$ cat src/rtl/mips_pipe_pkg.sv
// Shared pipeline constants: forwarding-mux encodings and scoreboard width helpers.
package mips_pipe_pkg;

  localparam logic [1:0] FWD_RF    = 2'b00;
  localparam logic [1:0] FWD_EXMEM = 2'b01;
  localparam logic [1:0] FWD_MEMWB = 2'b10;

  // Width of the producer-latency field (holds 0..max_lat).
  function automatic int unsigned lat_width(input int unsigned max_lat);
    return $clog2(max_lat + 1);
  endfunction

  // Width of a pending counter (holds 0..max_lat+1).
  function automatic int unsigned pcnt_width(input int unsigned max_lat);
    return $clog2(max_lat + 2);
  endfunction

endpackage

$ cat src/rtl/scoreboard_hazard_unit_sb_entry.sv
// One scoreboard slot: a pending-cycles counter that loads on reservation
// and otherwise counts down to zero.
module sb_entry #(
  parameter int unsigned PW = 3
) (
  input  logic          clk,
  input  logic          rst_n,
  input  logic          load,
  input  logic [PW-1:0] load_val,
  output logic [PW-1:0] cnt
);

  // A reservation takes priority over the countdown in the same cycle.
  always_ff @(posedge clk or negedge rst_n) begin
    if (!rst_n) begin
      cnt <= '0;
    end else if (load) begin
      cnt <= load_val;
    end else if (cnt != '0) begin
      cnt <= cnt - PW'(1);
    end
  end

endmodule

$ cat src/rtl/scoreboard_hazard_unit.sv
// ID-stage scoreboard: tracks in-flight register writes, raises RAW/WAW stalls,
// selects operand forwarding and counts stall cycles.
module scoreboard_hazard_unit
  import mips_pipe_pkg::*;
#(
  parameter  int unsigned REG_ADDR_W = 5,
  parameter  int unsigned MAX_LAT    = 4,
  parameter  int unsigned CNT_W      = 16,
  localparam int unsigned LW         = lat_width(MAX_LAT)
) (
  input  logic                  clk,
  input  logic                  rst_n,
  input  logic                  issue_valid,
  input  logic [REG_ADDR_W-1:0] issue_rs,
  input  logic [REG_ADDR_W-1:0] issue_rt,
  input  logic                  issue_use_rs,
  input  logic                  issue_use_rt,
  input  logic                  issue_wr_en,
  input  logic [REG_ADDR_W-1:0] issue_rd,
  input  logic [LW-1:0]         issue_lat,
  input  logic                  flush,
  output logic                  stall,
  output logic                  issue_fire,
  output logic [1:0]            fwd_sel_rs,
  output logic [1:0]            fwd_sel_rt,
  output logic                  busy_any,
  output logic [CNT_W-1:0]      stall_count
);

  localparam int unsigned NREGS = 2 ** REG_ADDR_W;
  localparam int unsigned PW    = pcnt_width(MAX_LAT);

  logic [PW-1:0] pcnt [NREGS];
  logic [PW-1:0] leff;
  logic [PW-1:0] res_val;
  logic          rd_nz;
  logic          res_en;
  logic          haz_rs;
  logic          haz_rt;
  logic          waw;

  // Source is hazardous while its producer is still more than two cycles out.
  function automatic logic src_hazard(input logic                  use_src,
                                      input logic [REG_ADDR_W-1:0] idx,
                                      input logic [PW-1:0]         cnt);
    return use_src && (idx != '0) && (cnt > PW'(2));
  endfunction

  function automatic logic [1:0] fwd_decode(input logic                  use_src,
                                            input logic [REG_ADDR_W-1:0] idx,
                                            input logic [PW-1:0]         cnt);
    logic [1:0] sel;
    sel = FWD_RF;
    if (use_src && (idx != '0)) begin
      if (cnt == PW'(2)) begin
        sel = FWD_EXMEM;
      end else if (cnt == PW'(1)) begin
        sel = FWD_MEMWB;
      end
    end
    return sel;
  endfunction

  // Effective latency: 0 behaves as 1, anything above MAX_LAT is clamped.
  always_comb begin
    leff = PW'(issue_lat);
    if (issue_lat == '0) begin
      leff = PW'(1);
    end else if (32'(issue_lat) > MAX_LAT) begin
      leff = PW'(MAX_LAT);
    end
  end

  assign res_val = leff + PW'(1);
  assign rd_nz   = (issue_rd != '0);

  assign haz_rs = src_hazard(issue_use_rs, issue_rs, pcnt[issue_rs]);
  assign haz_rt = src_hazard(issue_use_rt, issue_rt, pcnt[issue_rt]);
  // A younger writer may not finish before an older write to the same register.
  assign waw    = issue_wr_en && rd_nz && (pcnt[issue_rd] > res_val);

  assign stall      = issue_valid & ~flush & (haz_rs | haz_rt | waw);
  assign issue_fire = issue_valid & ~stall & ~flush;
  assign res_en     = issue_fire & issue_wr_en & rd_nz;

  assign fwd_sel_rs = fwd_decode(issue_use_rs, issue_rs, pcnt[issue_rs]);
  assign fwd_sel_rt = fwd_decode(issue_use_rt, issue_rt, pcnt[issue_rt]);

  // r0 is hardwired: never reserved, always reads as idle.
  assign pcnt[0] = '0;

  for (genvar r = 1; r < NREGS; r++) begin : g_entry
    sb_entry #(
      .PW (PW)
    ) u_entry (
      .clk      (clk),
      .rst_n    (rst_n),
      .load     (res_en && (issue_rd == REG_ADDR_W'(r))),
      .load_val (res_val),
      .cnt      (pcnt[r])
    );
  end

  always_comb begin
    busy_any = 1'b0;
    for (int r = 1; r < NREGS; r++) begin
      busy_any = busy_any | (pcnt[r] != '0);
    end
  end

  // Saturating stall-cycle performance counter.
  always_ff @(posedge clk or negedge rst_n) begin
    if (!rst_n) begin
      stall_count <= '0;
    end else if (stall && (stall_count != '1)) begin
      stall_count <= stall_count + CNT_W'(1);
    end
  end

endmodule
$ cat config.mk
export PLATFORM = ihp-sg13g2
export DESIGN_NAME = scoreboard_hazard_unit
export DESIGN_NICKNAME = d
export VERILOG_FILES = /design/src/rtl/mips_pipe_pkg.sv /design/src/rtl/scoreboard_hazard_unit_sb_entry.sv /design/src/rtl/scoreboard_hazard_unit.sv
export SDC_FILE = /design/constraint.sdc
export NUM_CORES = 1
export LEC_CHECK = 0
export BUFFER_PORTS_ARGS = -buffer_cell sg13g2_buf_2
export CORE_MARGIN = 22
export CORE_UTILIZATION = 60
export CTS_CLUSTER_DIAMETER = 80
export DETAILED_ROUTE_END_ITERATION = 16
export HOLD_SLACK_MARGIN = 0.05
export PLACE_DENSITY = 0.91
export SYNTH_ARGS = -nofsm -noshare
export SYNTH_HDL_FRONTEND = slang
export SYNTH_SLANG_ARGS = --single-unit
$ cat constraint.sdc
create_clock -name clk -period 8.6 [get_ports clk]
set_clock_uncertainty 0.2 [all_clocks]
set_input_delay 2.15 -clock clk [delete_from_list [all_inputs] [get_ports clk]]
set_output_delay 2.15 -clock clk [all_outputs]
set_load 0.03 [all_outputs]
[Yosys cells after proc, flatten, opt, wreduce, memory -nomap -nowiden]
Cells that the tools add are included.
Operators by class
  mux-type cells: 79
  bitwise operators: 43
  reduce and logical (&&, ||, !) cells: 104
  equality and inequality tests: 36
  add/subtract/negate cells: 33
  order comparisons: 7
Operator list (count)
  $mux 3: 70
  $reduce_bool 3->1: 31
  $sub 3x1->3 const B: 31
  $eq 5x5->1 const B: 16
  $reduce_bool 2->1: 31
  $bmux 3 s5: 3
  $eq 5x4->1 const B: 8
  $logic_and 1x1->1: 38
  $or 1x1->1: 32
  $eq 5x3->1 const B: 4
  $ge 6x6->1 const B: 3
  $not 5->6: 3
  $add 16x1->16 const B: 1
  $ne 16x16->1 const B: 1
  $reduce_bool 5->1: 3
  $mux 2: 6
  $eq 5x2->1 const B: 2
  $and 1x1->1: 6
  $eq 3x1->1 const B: 2
  $eq 3x2->1 const B: 2
  $gt 3x2->1 const B: 2
  $eq 5x1->1 const B: 1
  $add 3x1->3 const B: 1
  $gt 3x3->1: 1
  3 further kinds: 4
Word-level totals
  register bits: 109
  bits of input ports: 25
  output and inout bits: 23
  logic and storage cells: 334

[Longest topological paths before layout]
Gate-level depths: netlist (run 1).
  depth in word-level cells: 31
  gate-level depth with buffers: 14
  mapped depth without buffers: 9

[By module]
A second synthesis (run 1) with hierarchy kept.
Unflattened totals
  cell total of the unflattened synthesis: 878
  area total of the unflattened synthesis: 15143.2 µm²
Modules (own cells, without submodules)
  sb_entry: times used 31, area each 255.8 µm², seq. area each 147.0 µm², cells an instance 14
  scoreboard_hazard_unit: times used 1, area each 7213.6 µm², seq. area each 783.8 µm², cells an instance 444

[Worst setup path after synthesis (run 1)]
No wires, ideal clock.
  path kind: input port to output port
  start: in issue_rd[0]
  end: out stall
  data required time: 6250 ps
  path slack: 2731 ps
  path buffers: 4
  stages: 12
  arrival: 3519 ps
  cell sequence: buf_8 buf_8 mux4_1 nor2_1 nor4_1 a221oi_1 a221oi_1 nand2_1 and4_1 buf_2 buf_4 nor2_1
Between the ends
  cells in the longest elaborated chain, start to end: 8
  elaborated cells on any way between the ends: 10
  those cells by class: 1 x order compare; 3 x mux; 3 x bitwise; 3 x reduce/logical
Ends and longest elaborated chain
  from (decl): RTL line scoreboard_hazard_unit.sv:19  | input logic [REG_ADDR_W-1:0] issue_rd,
  $not 5->6 (implied by the code): RTL line scoreboard_hazard_unit.sv:80  | assign waw = issue_wr_en && rd_nz && (pcnt[issue_rd] > res_val);
  $bmux 3 s5: RTL line scoreboard_hazard_unit.sv:80
  $mux 3 (implied by the code) (2 in a row): RTL line scoreboard_hazard_unit.sv:80
  $gt 3x3->1: RTL line scoreboard_hazard_unit.sv:80
  $logic_and 1x1->1 *: RTL line scoreboard_hazard_unit.sv:80
  $or 1x1->1 *: RTL line scoreboard_hazard_unit.sv:82  | assign stall = issue_valid & ~flush & (haz_rs | haz_rt | waw);
  $and 1x1->1 *: RTL line scoreboard_hazard_unit.sv:82
  to (decl): RTL line scoreboard_hazard_unit.sv:22  | output logic stall,
Mark *: on every way between the ends. The rest lies on a longest branch, timed or not. The select of a mux whose other input is x is not followed.

[Final worst setup path (run 1)]
  start: in issue_rt[0]
  end: out issue_fire
Between the ends
  cells in the longest elaborated chain, start to end: 12
  elaborated cells on any way between the ends: 14
  those cells by class: 1 x order compare; 3 x mux; 7 x bitwise; 3 x reduce/logical
Ends and longest elaborated chain
  from (decl): RTL line scoreboard_hazard_unit.sv:15  | input logic [REG_ADDR_W-1:0] issue_rt,
  $not 5->6 (implied by the code): RTL line scoreboard_hazard_unit.sv:78  | assign haz_rt = src_hazard(issue_use_rt, issue_rt, pcnt[issue_rt]);
  $bmux 3 s5: RTL line scoreboard_hazard_unit.sv:78
  $mux 3 (implied by the code) (2 in a row): RTL line scoreboard_hazard_unit.sv:78
  $gt 3x2->1: RTL line scoreboard_hazard_unit.sv:46  | return use_src && (idx != '0) && (cnt > PW'(2));
  $logic_and 1x1->1 *: RTL line scoreboard_hazard_unit.sv:46
  $or 1x1->1 * (2 in a row): RTL line scoreboard_hazard_unit.sv:82
  $and 1x1->1 *: RTL line scoreboard_hazard_unit.sv:82
  $not 1->1 *: RTL line scoreboard_hazard_unit.sv:83  | assign issue_fire = issue_valid & ~stall & ~flush;
  $and 1x1->1 * (2 in a row): RTL line scoreboard_hazard_unit.sv:83
  to (decl): RTL line scoreboard_hazard_unit.sv:23  | output logic issue_fire,
Marked as above.

==> impl_metrics.yaml, run 1 <==
floorplan:
  die_w_um: 206
  fp.dieArea_um2: 42400
  core_area_um2: 25700
  die_height_um: 206
  rows: 42
  ios: 48
  tap_cells: 0
  start_util_pct: 61.3
grt:
  grt_pass1_wl_mm: 50.2
  antenna_found_initial: 0
  grt_use_total_pct: 10.4
  grt_max_degree: 17
  grt_pass1_vias: 7069
  grt-ovfl-total: 0
run_status:
  outcome: "finished, violations left"
  violations: "max-fanout violations"
clock_network:
  clockBufferDepth: 2
  htreeDepth: 4
  clock-root-buffer: "buf_8"
  clk_latency_ns: 0.31
  numCtsBuffers: 17
  postCtsHoldBufs: 0
  cts_setup_buffers: 0
  clk_pin_slew_ns: 0.03
  ctsResizeCount: 0
  cts_tree: "done"
  cts_num_sinks: 109
drt:
  route.vias.total: 7194
  dr.first_iter.drc_count: 612
  routed_via_density: 7.69
  wl_per_cell_um: 35.3
  drc: 0
  ant_nets: 0
  first_pass_iters: 5
  finalWirelength_mm: 33.0
cells_and_area:
  antennaDiodeCount: 0
  area_growth_pct: 2.54
  drive_gt1_share_pct: 8.02
  fin_nets: 959
  fin_area_um2: 16100
  multi_input_area_um2: 8950
  fillCellCount: 1215
  register_area_um2: 5340
timing:
  hold_viol_final: 0
  drv_fanout: 1
  relSlewSlack_pct: 81.8
  rsz0062_at_grt: "false"
  timing.hold.ws_ns: 0.0973
  period_needed_ns: 6.64
  finalCritPeriodShare_pct: 77.3
  final-setup-viol-count: 0
  fmax_ghz: 0.151
  drv_slew: 0
  tightestPinTransition_ns: 0.456
  totalNegativeSetupSlack_ns: 0
placement:
  placed_area_um2: 15400
  dp_hpwl_mm: 25.9
  place.gp.congestion: 0.569
  portBuffers: 47
critical_path:
  start_kind: "input pin"
  crit_fanout: 8
  cp-end-kind: "primary output"
  required_ns: 6.25
  crit_type: "input pin to primary output"
  arrival_ns: 4.29
synthesis:
  ys_seq_elements: 109
  synth_warnings: 1
  syn-num-nets: 936
  ys_seq_area_share_pct: 33.9
  avgSynthCellArea_um2: 17.3
  synthFlopType: "dfrbpq_1"
  synth_area_leaders: "dfrbpq_1 (34%), mux2_1 (14%), mux4_1 (13%), nor2_1 (5.7%), a21o_1 (2.7%)"
  synthDistinctLibCells: 37
  netlist_instances: 911
  synthesis.area_um2: 15700
  yosysTopAreaCellShare_pct: 33.9
  synth_commonest_cells: "mux2_1 (124), nor2_1 (124), dfrbpq_1 (109)"
  synth_top_cell_by_area: "dfrbpq_1"
pwr:
  vdd_drop_max_mv: 1.20
  p_total_mw: 1.26
  powerDensity_nw_per_um2: 78.4
  leakagePower_nw: 701
worst_hold_path:
  hold_class: "flop to flop"
flow_run:
  drv_cap: 0
==> flip-flops by register name (all words and copies together) (netlist names) <==
register             flops
g_entry.u_entry.cnt     93
stall_count             16
==> stage by stage <==
step	utilization (%)	worst slack [ns]	instances
floorplan	-	2.73	911
global placement	59.8	2.08	915
global route	62.8	1.84	935
finish	62.8	1.96	935
detailed placement	59.8	2.01	915
CTS	62.8	2.01	935
==> power by group <==
part           internal, mW  total, mW  switching (mW)
registers             0.700      0.710          0.0104
logic                0.0598      0.133          0.0729
clock network         0.280      0.422           0.141
total                  1.04       1.26           0.225
==> cell type report <==
cell class	instances	area share, %
clock buffer	17	4.64
clock inverter	3	0.101
inverter	24	0.821
multi-input combinational	663	55.5
sequential	109	33.1
timing repair buffer	119	5.88
==> critical path, cell delays in order <==
cell and delay, ns:
buf_2 0.09, buf_1 0.23, buf_1 0.19, buf_1 0.22, mux4_1 0.29, mux2_1 0.15
mux2_1 0.13, a22oi_1 0.14, o21ai_1 0.11, a21oi_2 0.14, nand2_1 0.19, nor2_1 0.11
buf_2 0.15
==> final timing paths <==
kind                            depth (start not counted)                    endpoint                        from  slack [ns]
min in group asynchronous                               1  g_entry[20].u_entry.cnt[2]                       rst_n        1.84
worst max register to register                         10  g_entry[31].u_entry.cnt[2]  g_entry[23].u_entry.cnt[2]        6.07
max in group asynchronous                               5              stall_count[6]                       rst_n        5.35
worst min register to register                          1              stall_count[5]              stall_count[5]         0.1
worst min-delay path                                    1              stall_count[5]              stall_count[5]         0.1
worst max-delay path                                   13                  issue_fire                 issue_rt[0]        1.96
==> layer usage <==
metal / track usage (%) / share of wire (%) / vias up / wire length, um
Metal2: 24.8 / 46 / 3379 / 15200
Metal3: 17.1 / 46 / 383 / 15200
Metal4: 0.346 / 7.2 / 21 / 2390
Metal5: 0.0906 / 0.63 / - / 207
Metal1: - / - / 3411 / -
==> kinds of logic after synthesis <==
| kind of cell | synth area share (%) |
|---|---|
| XOR/XNOR | 1.20 |
| AO/OA/AOI/OAI | 5.66 |
| multiplexers | 27.4 |
| buffers and inverters | 9.20 |
| AND/OR/NAND/NOR | 22.6 |
| flip-flops | 33.9 |
==> cell usage in the layout (no fill, tap or decap) <==
cell and count:
nand3b_1 2, and2_1 33, nor3_2 1, a221oi_1 11
nand2_1 29, xor2_1 11, a21oi_2 1, dfrbpq_1 109
buf_16 16, nand3_1 29, inv_2 1, and4_1 6
a21oi_1 6, nor2_2 2, nor4_1 20, xnor2_1 2
nand2b_1 17, buf_1 72, nor2_1 124, nor2b_1 47
mux2_1 124, mux4_1 54, a22oi_1 12, inv_1 26
or4_1 3, or3_1 9, nand4_1 19, and3_1 1
nor4_2 4, nor3_1 45, buf_8 1, a21o_1 34
or2_1 4, o21ai_1 11, nand2b_2 2, buf_2 47
Note: power is estimated with default switching activity, not from simulation.
==> inputs of run 2 (changes only) <==
--- a/config.mk
+++ b/config.mk
@@ -5,9 +5,10 @@
 export SDC_FILE = /design/constraint.sdc
 export NUM_CORES = 1
 export LEC_CHECK = 0
+export ABC_AREA = 1
 export BUFFER_PORTS_ARGS = -buffer_cell sg13g2_buf_2
 export CORE_MARGIN = 22
-export CORE_UTILIZATION = 60
+export CORE_UTILIZATION = 58
 export CTS_CLUSTER_DIAMETER = 80
 export DETAILED_ROUTE_END_ITERATION = 16
 export HOLD_SLACK_MARGIN = 0.05
==> constraint.sdc (replaced) <==
create_clock -name clk -period 5.9 [get_ports clk]
set_clock_uncertainty 0.2 [all_clocks]
set_input_delay 1.475 -clock clk [delete_from_list [all_inputs] [get_ports clk]]
set_output_delay 1.475 -clock clk [all_outputs]
set_load 0.03 [all_outputs]
==> run 2 against run 1 <==
  * The run still ends with max-fanout violations unresolved
  * Die area is 16% higher
  * Combinational power grew to 2.6 times the previous value
  * Power is 64% higher
  * Wire length is 41% higher
  * Design area is 15% higher
  * Register-to-register slack worse by 3.0 ns
  * Synthesized area is 16% higher
  * Worst hold slack worse by 0.0090 ns
  * Synthesized cell count is 70% higher
  * First-iteration DRC count is 57% higher
  * Final cell count is 73% higher
==> impl_metrics.yaml, run 2 <==
placement:
  dp_hpwl_mm: 37.6
  place.gp.congestion: 0.623
  placed_area_um2: 17800
  portBuffers: 47
cells_and_area:
  antennaDiodeCount: 0
  top_regs: "g_entry.u_entry.cnt (93), stall_count (16)"
  fin_nets: 1640
  area_growth_pct: 1.55
  top_register: "g_entry.u_entry.cnt"
  drive_gt1_share_pct: 12.7
  largest_register_ffs: 93
  final_cell_mix: "nand2_1 (494), nor2_1 (170), inv_1 (116)"
  fin_area_um2: 18600
  final_common_cell: "nand2_1"
timing:
  totalNegativeSetupSlack_ns: 0
  drv_fanout: 1
  tightestPinTransition_ns: 0.569
  hold_viol_final: 0
  drv_slew: 0
  rsz0062_at_grt: "false"
  final-setup-viol-count: 0
  relSlewSlack_pct: 77.3
  finalCritPeriodShare_pct: 87.2
  fmax_ghz: 0.194
  period_needed_ns: 5.14
synthesis:
  ys_seq_area_share_pct: 29.1
  netlist_instances: 1553
  synthesis.area_um2: 18300
  synth_top_cell_by_area: "dfrbpq_1"
  syn-num-nets: 1578
  synthFlopType: "dfrbpq_1"
  avgSynthCellArea_um2: 11.8
  synth_commonest_cells: "nand2_1 (494), nor2_1 (170), inv_1 (113)"
  yosysMostFrequentCell: "nand2_1"
  ys_seq_elements: 109
  synth_warnings: 1
  synthDistinctLibCells: 33
  synth_area_leaders: "dfrbpq_1 (29%), nand2_1 (20%), nor2_1 (6.7%), nand3_1 (5.4%), nor3_2 (4.6%)"
  yosysTopAreaCellShare_pct: 29.1
grt:
  grt_use_total_pct: 12.7
  grt_max_degree: 17
  grt-ovfl-total: 0
  grt_pass1_wl_mm: 70.7
  grt_pass1_vias: 10300
  antenna_found_initial: 0
critical_path:
  crit_type: "input pin to primary output"
  cp-end-kind: "primary output"
  slowest_delay_ns: 0.26
  arrival_ns: 3.47
  crit_top_cell: "nor2_2"
  cp_num_buf_inv: 6
  required_ns: 4.22
  startpoint: "issue_rd[0]"
  start_kind: "input pin"
  path_cells: "buf_2, buf_1, inv_8, nor2_2, buf_1, buf_1, nand2_1, nand2_2, nor2_2, nor2_1, nor2_2, nand2_2, nand2_1, nor2_2, nor2_2, nand2_2, nand3_1, a21oi_2, buf_2"
  critPathTopFamily: "buffers and inverters"
  r2r-start: "g_entry[29].u_entry.cnt[1]"
  crit_fanout: 8
  crit_slowest_cell: "buf_1"
clock_network:
  htreeDepth: 4
  postCtsHoldBufs: 0
  cts_num_sinks: 109
  ctsResizeCount: 0
  clockBufferDepth: 2
  clk_latency_ns: 0.31
  numCtsBuffers: 17
  clk_pin_slew_ns: 0.03
  cts_tree: "done"
  cts_setup_buffers: 0
  clock-root-buffer: "buf_8"
floorplan:
  die_height_um: 222
  core_area_um2: 30900
  fp.dieArea_um2: 49200
  tap_cells: 0
  die_w_um: 222
  rows: 46
  ios: 48
  start_util_pct: 59.3
worst_hold_path:
  hold_class: "flop to flop"
  hp-start: "stall_count[4]"
drt:
  wl_per_cell_um: 28.8
  wl_metal2_mm: 19.4
  routed_via_density: 6.79
  finalWirelength_mm: 46.5
  first_pass_iters: 4
  wl_metal4_mm: 5.37
  ant_nets: 0
  route.vias.total: 11000
  wl_metal3_mm: 21.1
  dr.first_iter.drc_count: 962
  drc: 0
flow_run:
  drv_cap: 0
pwr:
  vdd_drop_max_mv: 6.36
  leakagePower_nw: 855
  powerDensity_nw_per_um2: 112
run_status:
  outcome: "finished, violations left"
  violations: "max-fanout violations"
[run 2: routing by layer]
layer	up-vias	part of all wire (%)	GRT usage, %
Metal5	-	1.5	0.107
Metal3	817	45	20.9
Metal2	4923	42	29.4
Metal1	5160	-	-
Metal4	69	12	1.34
[run 2: area by class of cell]
class	instances	area (um^2)
clock inverter	3	16.3
multi-input combinational	1205	10500
sequential	109	5340
timing repair buffer	155	1210
fill	1718	12300
inverter	127	813
clock buffer	17	749
[run 2: stage by stage]
| step | instances | setup slack, ns | hold WS, ns | total power [mW] | utilization (%) |
|---|---|---|---|---|---|
| 3_5_place_dp | 1596 | 0.849 | 0.0858 | 1.45 | 57.8 |
| 2_1_floorplan | 1553 | 1.67 | 0.137 | 1.35 | - |
| 3_3_place_gp | 1596 | 0.951 | 0.0772 | 1.44 | 57.8 |
| 6_report | 1616 | 0.755 | 0.0883 | 2.08 | 60.2 |
| 4_1_cts | 1616 | 0.850 | 0.0943 | 2.07 | 60.2 |
| 5_1_grt | 1616 | 0.608 | 0.116 | 2.14 | 60.2 |
[run 2: where the power goes]
group	internal (mW)	total (mW)	switching (mW)
Combinational	0.109	0.345	0.236
Clock	0.408	0.624	0.215
Sequential	1.06	1.11	0.0468
[run 2: cells by family after synthesis]
family | after synthesis | synth area share [%]
buf+inv | 239 | 13.7
xor+xnor | 14 | 1.11
simple gates | 1038 | 48.1
flops | 109 | 29.1
compound gates | 153 | 7.97
[run 2: path summary, 6_finish.rpt]
check                      slack, ns  depth (start not counted)                    endpoint
hold reg to reg                 0.09                          1              stall_count[4]
setup / recovery                0.76                         19                       stall
max in group asynchronous       3.37                          5  g_entry[24].u_entry.cnt[0]
hold / removal                  0.09                          1              stall_count[4]
min in group asynchronous       1.24                          1  g_entry[11].u_entry.cnt[2]
setup reg to reg                3.06                         17   g_entry[8].u_entry.cnt[1]
==> inputs of run 3 (changes only) <==
--- a/config.mk
+++ b/config.mk
@@ -7,6 +7,7 @@
 export LEC_CHECK = 0
 export ABC_AREA = 1
 export BUFFER_PORTS_ARGS = -buffer_cell sg13g2_buf_2
+export CORE_ASPECT_RATIO = 0.7
 export CORE_MARGIN = 22
 export CORE_UTILIZATION = 58
 export CTS_CLUSTER_DIAMETER = 80
==> run 3 against run 2 <==
  * The run still ends with max-fanout violations unresolved
  * Worst hold slack worse by 0.0010 ns
  * Global-route usage is 0.37 points higher
  * Via count increased by 2.4%
  * Largest cell class unchanged
  * Largest power group unchanged
  * Highest routed layer unchanged
==> impl_metrics.yaml, run 3 (synthesis gave the netlist of run 2 again) <==
floorplan:
  fp.dieArea_um2: 49400
  die_w_um: 256
  tap_cells: 0
  ios: 48
  die_height_um: 193
  rows: 39
  core_area_um2: 31300
  start_util_pct: 58.6
timing:
  hold_viol_final: 0
  fmax_ghz: 0.198
  drv_slew: 0
  drv_fanout: 1
  rsz0062_at_grt: "false"
  final.setup.worst_slack_ns: 0.849
  final-setup-viol-count: 0
  totalNegativeSetupSlack_ns: 0
  finalCritPeriodShare_pct: 85.6
  relSlewSlack_pct: 78.0
  timing.hold.ws_ns: 0.0872
  tightestPinTransition_ns: 0.553
  period_needed_ns: 5.05
critical_path:
  cp-end-kind: "primary output"
  crit_slowest_cell: "buf_1"
  critPathTopFamily: "simple AND/OR/NAND/NOR gates"
  slowest_delay_ns: 0.22
  start_kind: "input pin"
  crit_top_cell: "nand2_1"
  cp_num_buf_inv: 5
  crit_fanout: 7
  required_ns: 4.22
  arrival_ns: 3.38
  path_cells: "buf_2, buf_1, buf_1, buf_1, nor2_2, a21oi_1, nand2_1, nand2_1, nand2_1, nor2_1, nand2_1, nand2_1, nand2_1, nand2_1, nor2_1, nor2_2, a21oi_2, buf_2"
  crit_type: "input pin to primary output"
clock_network:
  cts_tree: "done"
  htreeDepth: 4
  clk_pin_slew_ns: 0.03
  numCtsBuffers: 17
  ctsResizeCount: 0
  clockBufferDepth: 2
  clock-root-buffer: "buf_8"
  cts_num_sinks: 109
  cts_setup_buffers: 0
  clk_latency_ns: 0.30
  postCtsHoldBufs: 0
placement:
  placed_area_um2: 17900
  place_ws_ns: 0.925
  place.gp.congestion: 0.635
  portBuffers: 47
  dp_hpwl_mm: 39.7
cells_and_area:
  area_growth_pct: 1.66
  drive_gt1_share_pct: 12.7
  fin_nets: 1643
  final_common_cell: "nand2_1"
  top_register: "g_entry.u_entry.cnt"
  final_cell_mix: "nand2_1 (494), nor2_1 (170), inv_1 (116)"
  largest_register_ffs: 93
  final_util_pct: 59.6
  fin_area_um2: 18600
  top_regs: "g_entry.u_entry.cnt (93), stall_count (16)"
  antennaDiodeCount: 0
grt:
  grt-busiest-layer: "Metal2"
  grt_use_metal3_pct: 23.6
  grt_max_degree: 17
  grt_pass1_wl_mm: 73.4
  grt_pass1_vias: 10700
  use_metal2_pct: 25.6
  antenna_found_initial: 0
  grt-ovfl-total: 0
  grt_use_total_pct: 13.1
  grt_use_metal4_pct: 0.864
drt:
  ant_nets: 0
  drc: 0
  dr.first_iter.drc_count: 1007
  wl_metal3_mm: 24.3
  wl_metal4_mm: 4.68
  first_pass_iters: 5
  routed_via_density: 6.94
  wl_per_cell_um: 30.4
  wl_metal2_mm: 17.5
  route.vias.total: 11200
  finalWirelength_mm: 49.2
pwr:
  leakagePower_nw: 880
  vdd_drop_max_mv: 9.03
  powerDensity_nw_per_um2: 113
run_status:
  violations: "max-fanout violations"
  outcome: "finished, violations left"
flow_run:
  drv_cap: 0
worst_hold_path:
  hold_class: "flop to flop"
run 3: cell count changes in the layout (fill, tap and decap cells not counted):
cell   change
buf_1      +3
run 3: through the flow:
step           cells  total power [mW]
3_3_place_gp    1599              1.45
5_1_grt         1619              2.15
6_report        1619              2.10
4_1_cts         1619              2.09
3_5_place_dp    1599              1.46
2_1_floorplan   1553              1.35
run 3: layout make-up:
cell class | count | area (um^2)
Clock buffer | 17 | 749
Clock inverter | 3 | 16.3
Fill cell | 1728 | 12700
Inverter | 127 | 813
Multi-Input combinational cell | 1205 | 10500
Sequential cell | 109 | 5340
Timing Repair Buffer | 158 | 1230
run 3: worst reg2reg max path, stage delays in order, from the launching register on:
cell and delay, ns:
dfrbpq_1 0.30, inv_1 0.17, nand2_1 0.06, nand3_1 0.08
nand3_1 0.10, nand2_1 0.07, nor2b_1 0.08, nor2_1 0.06
nor2_2 0.06, nand2_1 0.06, nor2b_1 0.07, nor2_1 0.05
nor2_2 0.14, nand4_1 0.50, buf_1 0.29, buf_1 0.25
nor3_2 0.17, nand2_1 0.10, nand2_1 0.05
run 3: worst paths after layout:
kind,from,to,slack (ns),cells past startpoint
min,stall_count[10],stall_count[10],0.09,1
min reg2reg,stall_count[10],stall_count[10],0.09,1
max reg2reg,g_entry[9].u_entry.cnt[1],g_entry[12].u_entry.cnt[0],2.91,18
max in group asynchronous,rst_n,g_entry[12].u_entry.cnt[1],3.17,6
min in group asynchronous,rst_n,stall_count[3],1.20,1
max,issue_rs[1],stall,0.85,18
run 3: report_power, final:
part | switching [mW] | internal [mW]
registers | 0.0492 | 1.06
clock network | 0.230 | 0.408
logic | 0.244 | 0.109
total | 0.524 | 1.58
run 3: per-layer routing:
layer   up-vias  share of wire (%)
Metal1     5157                  -
Metal4      164                9.5
Metal5        -                5.6
Metal3      901                 49
Metal2     5013                 36
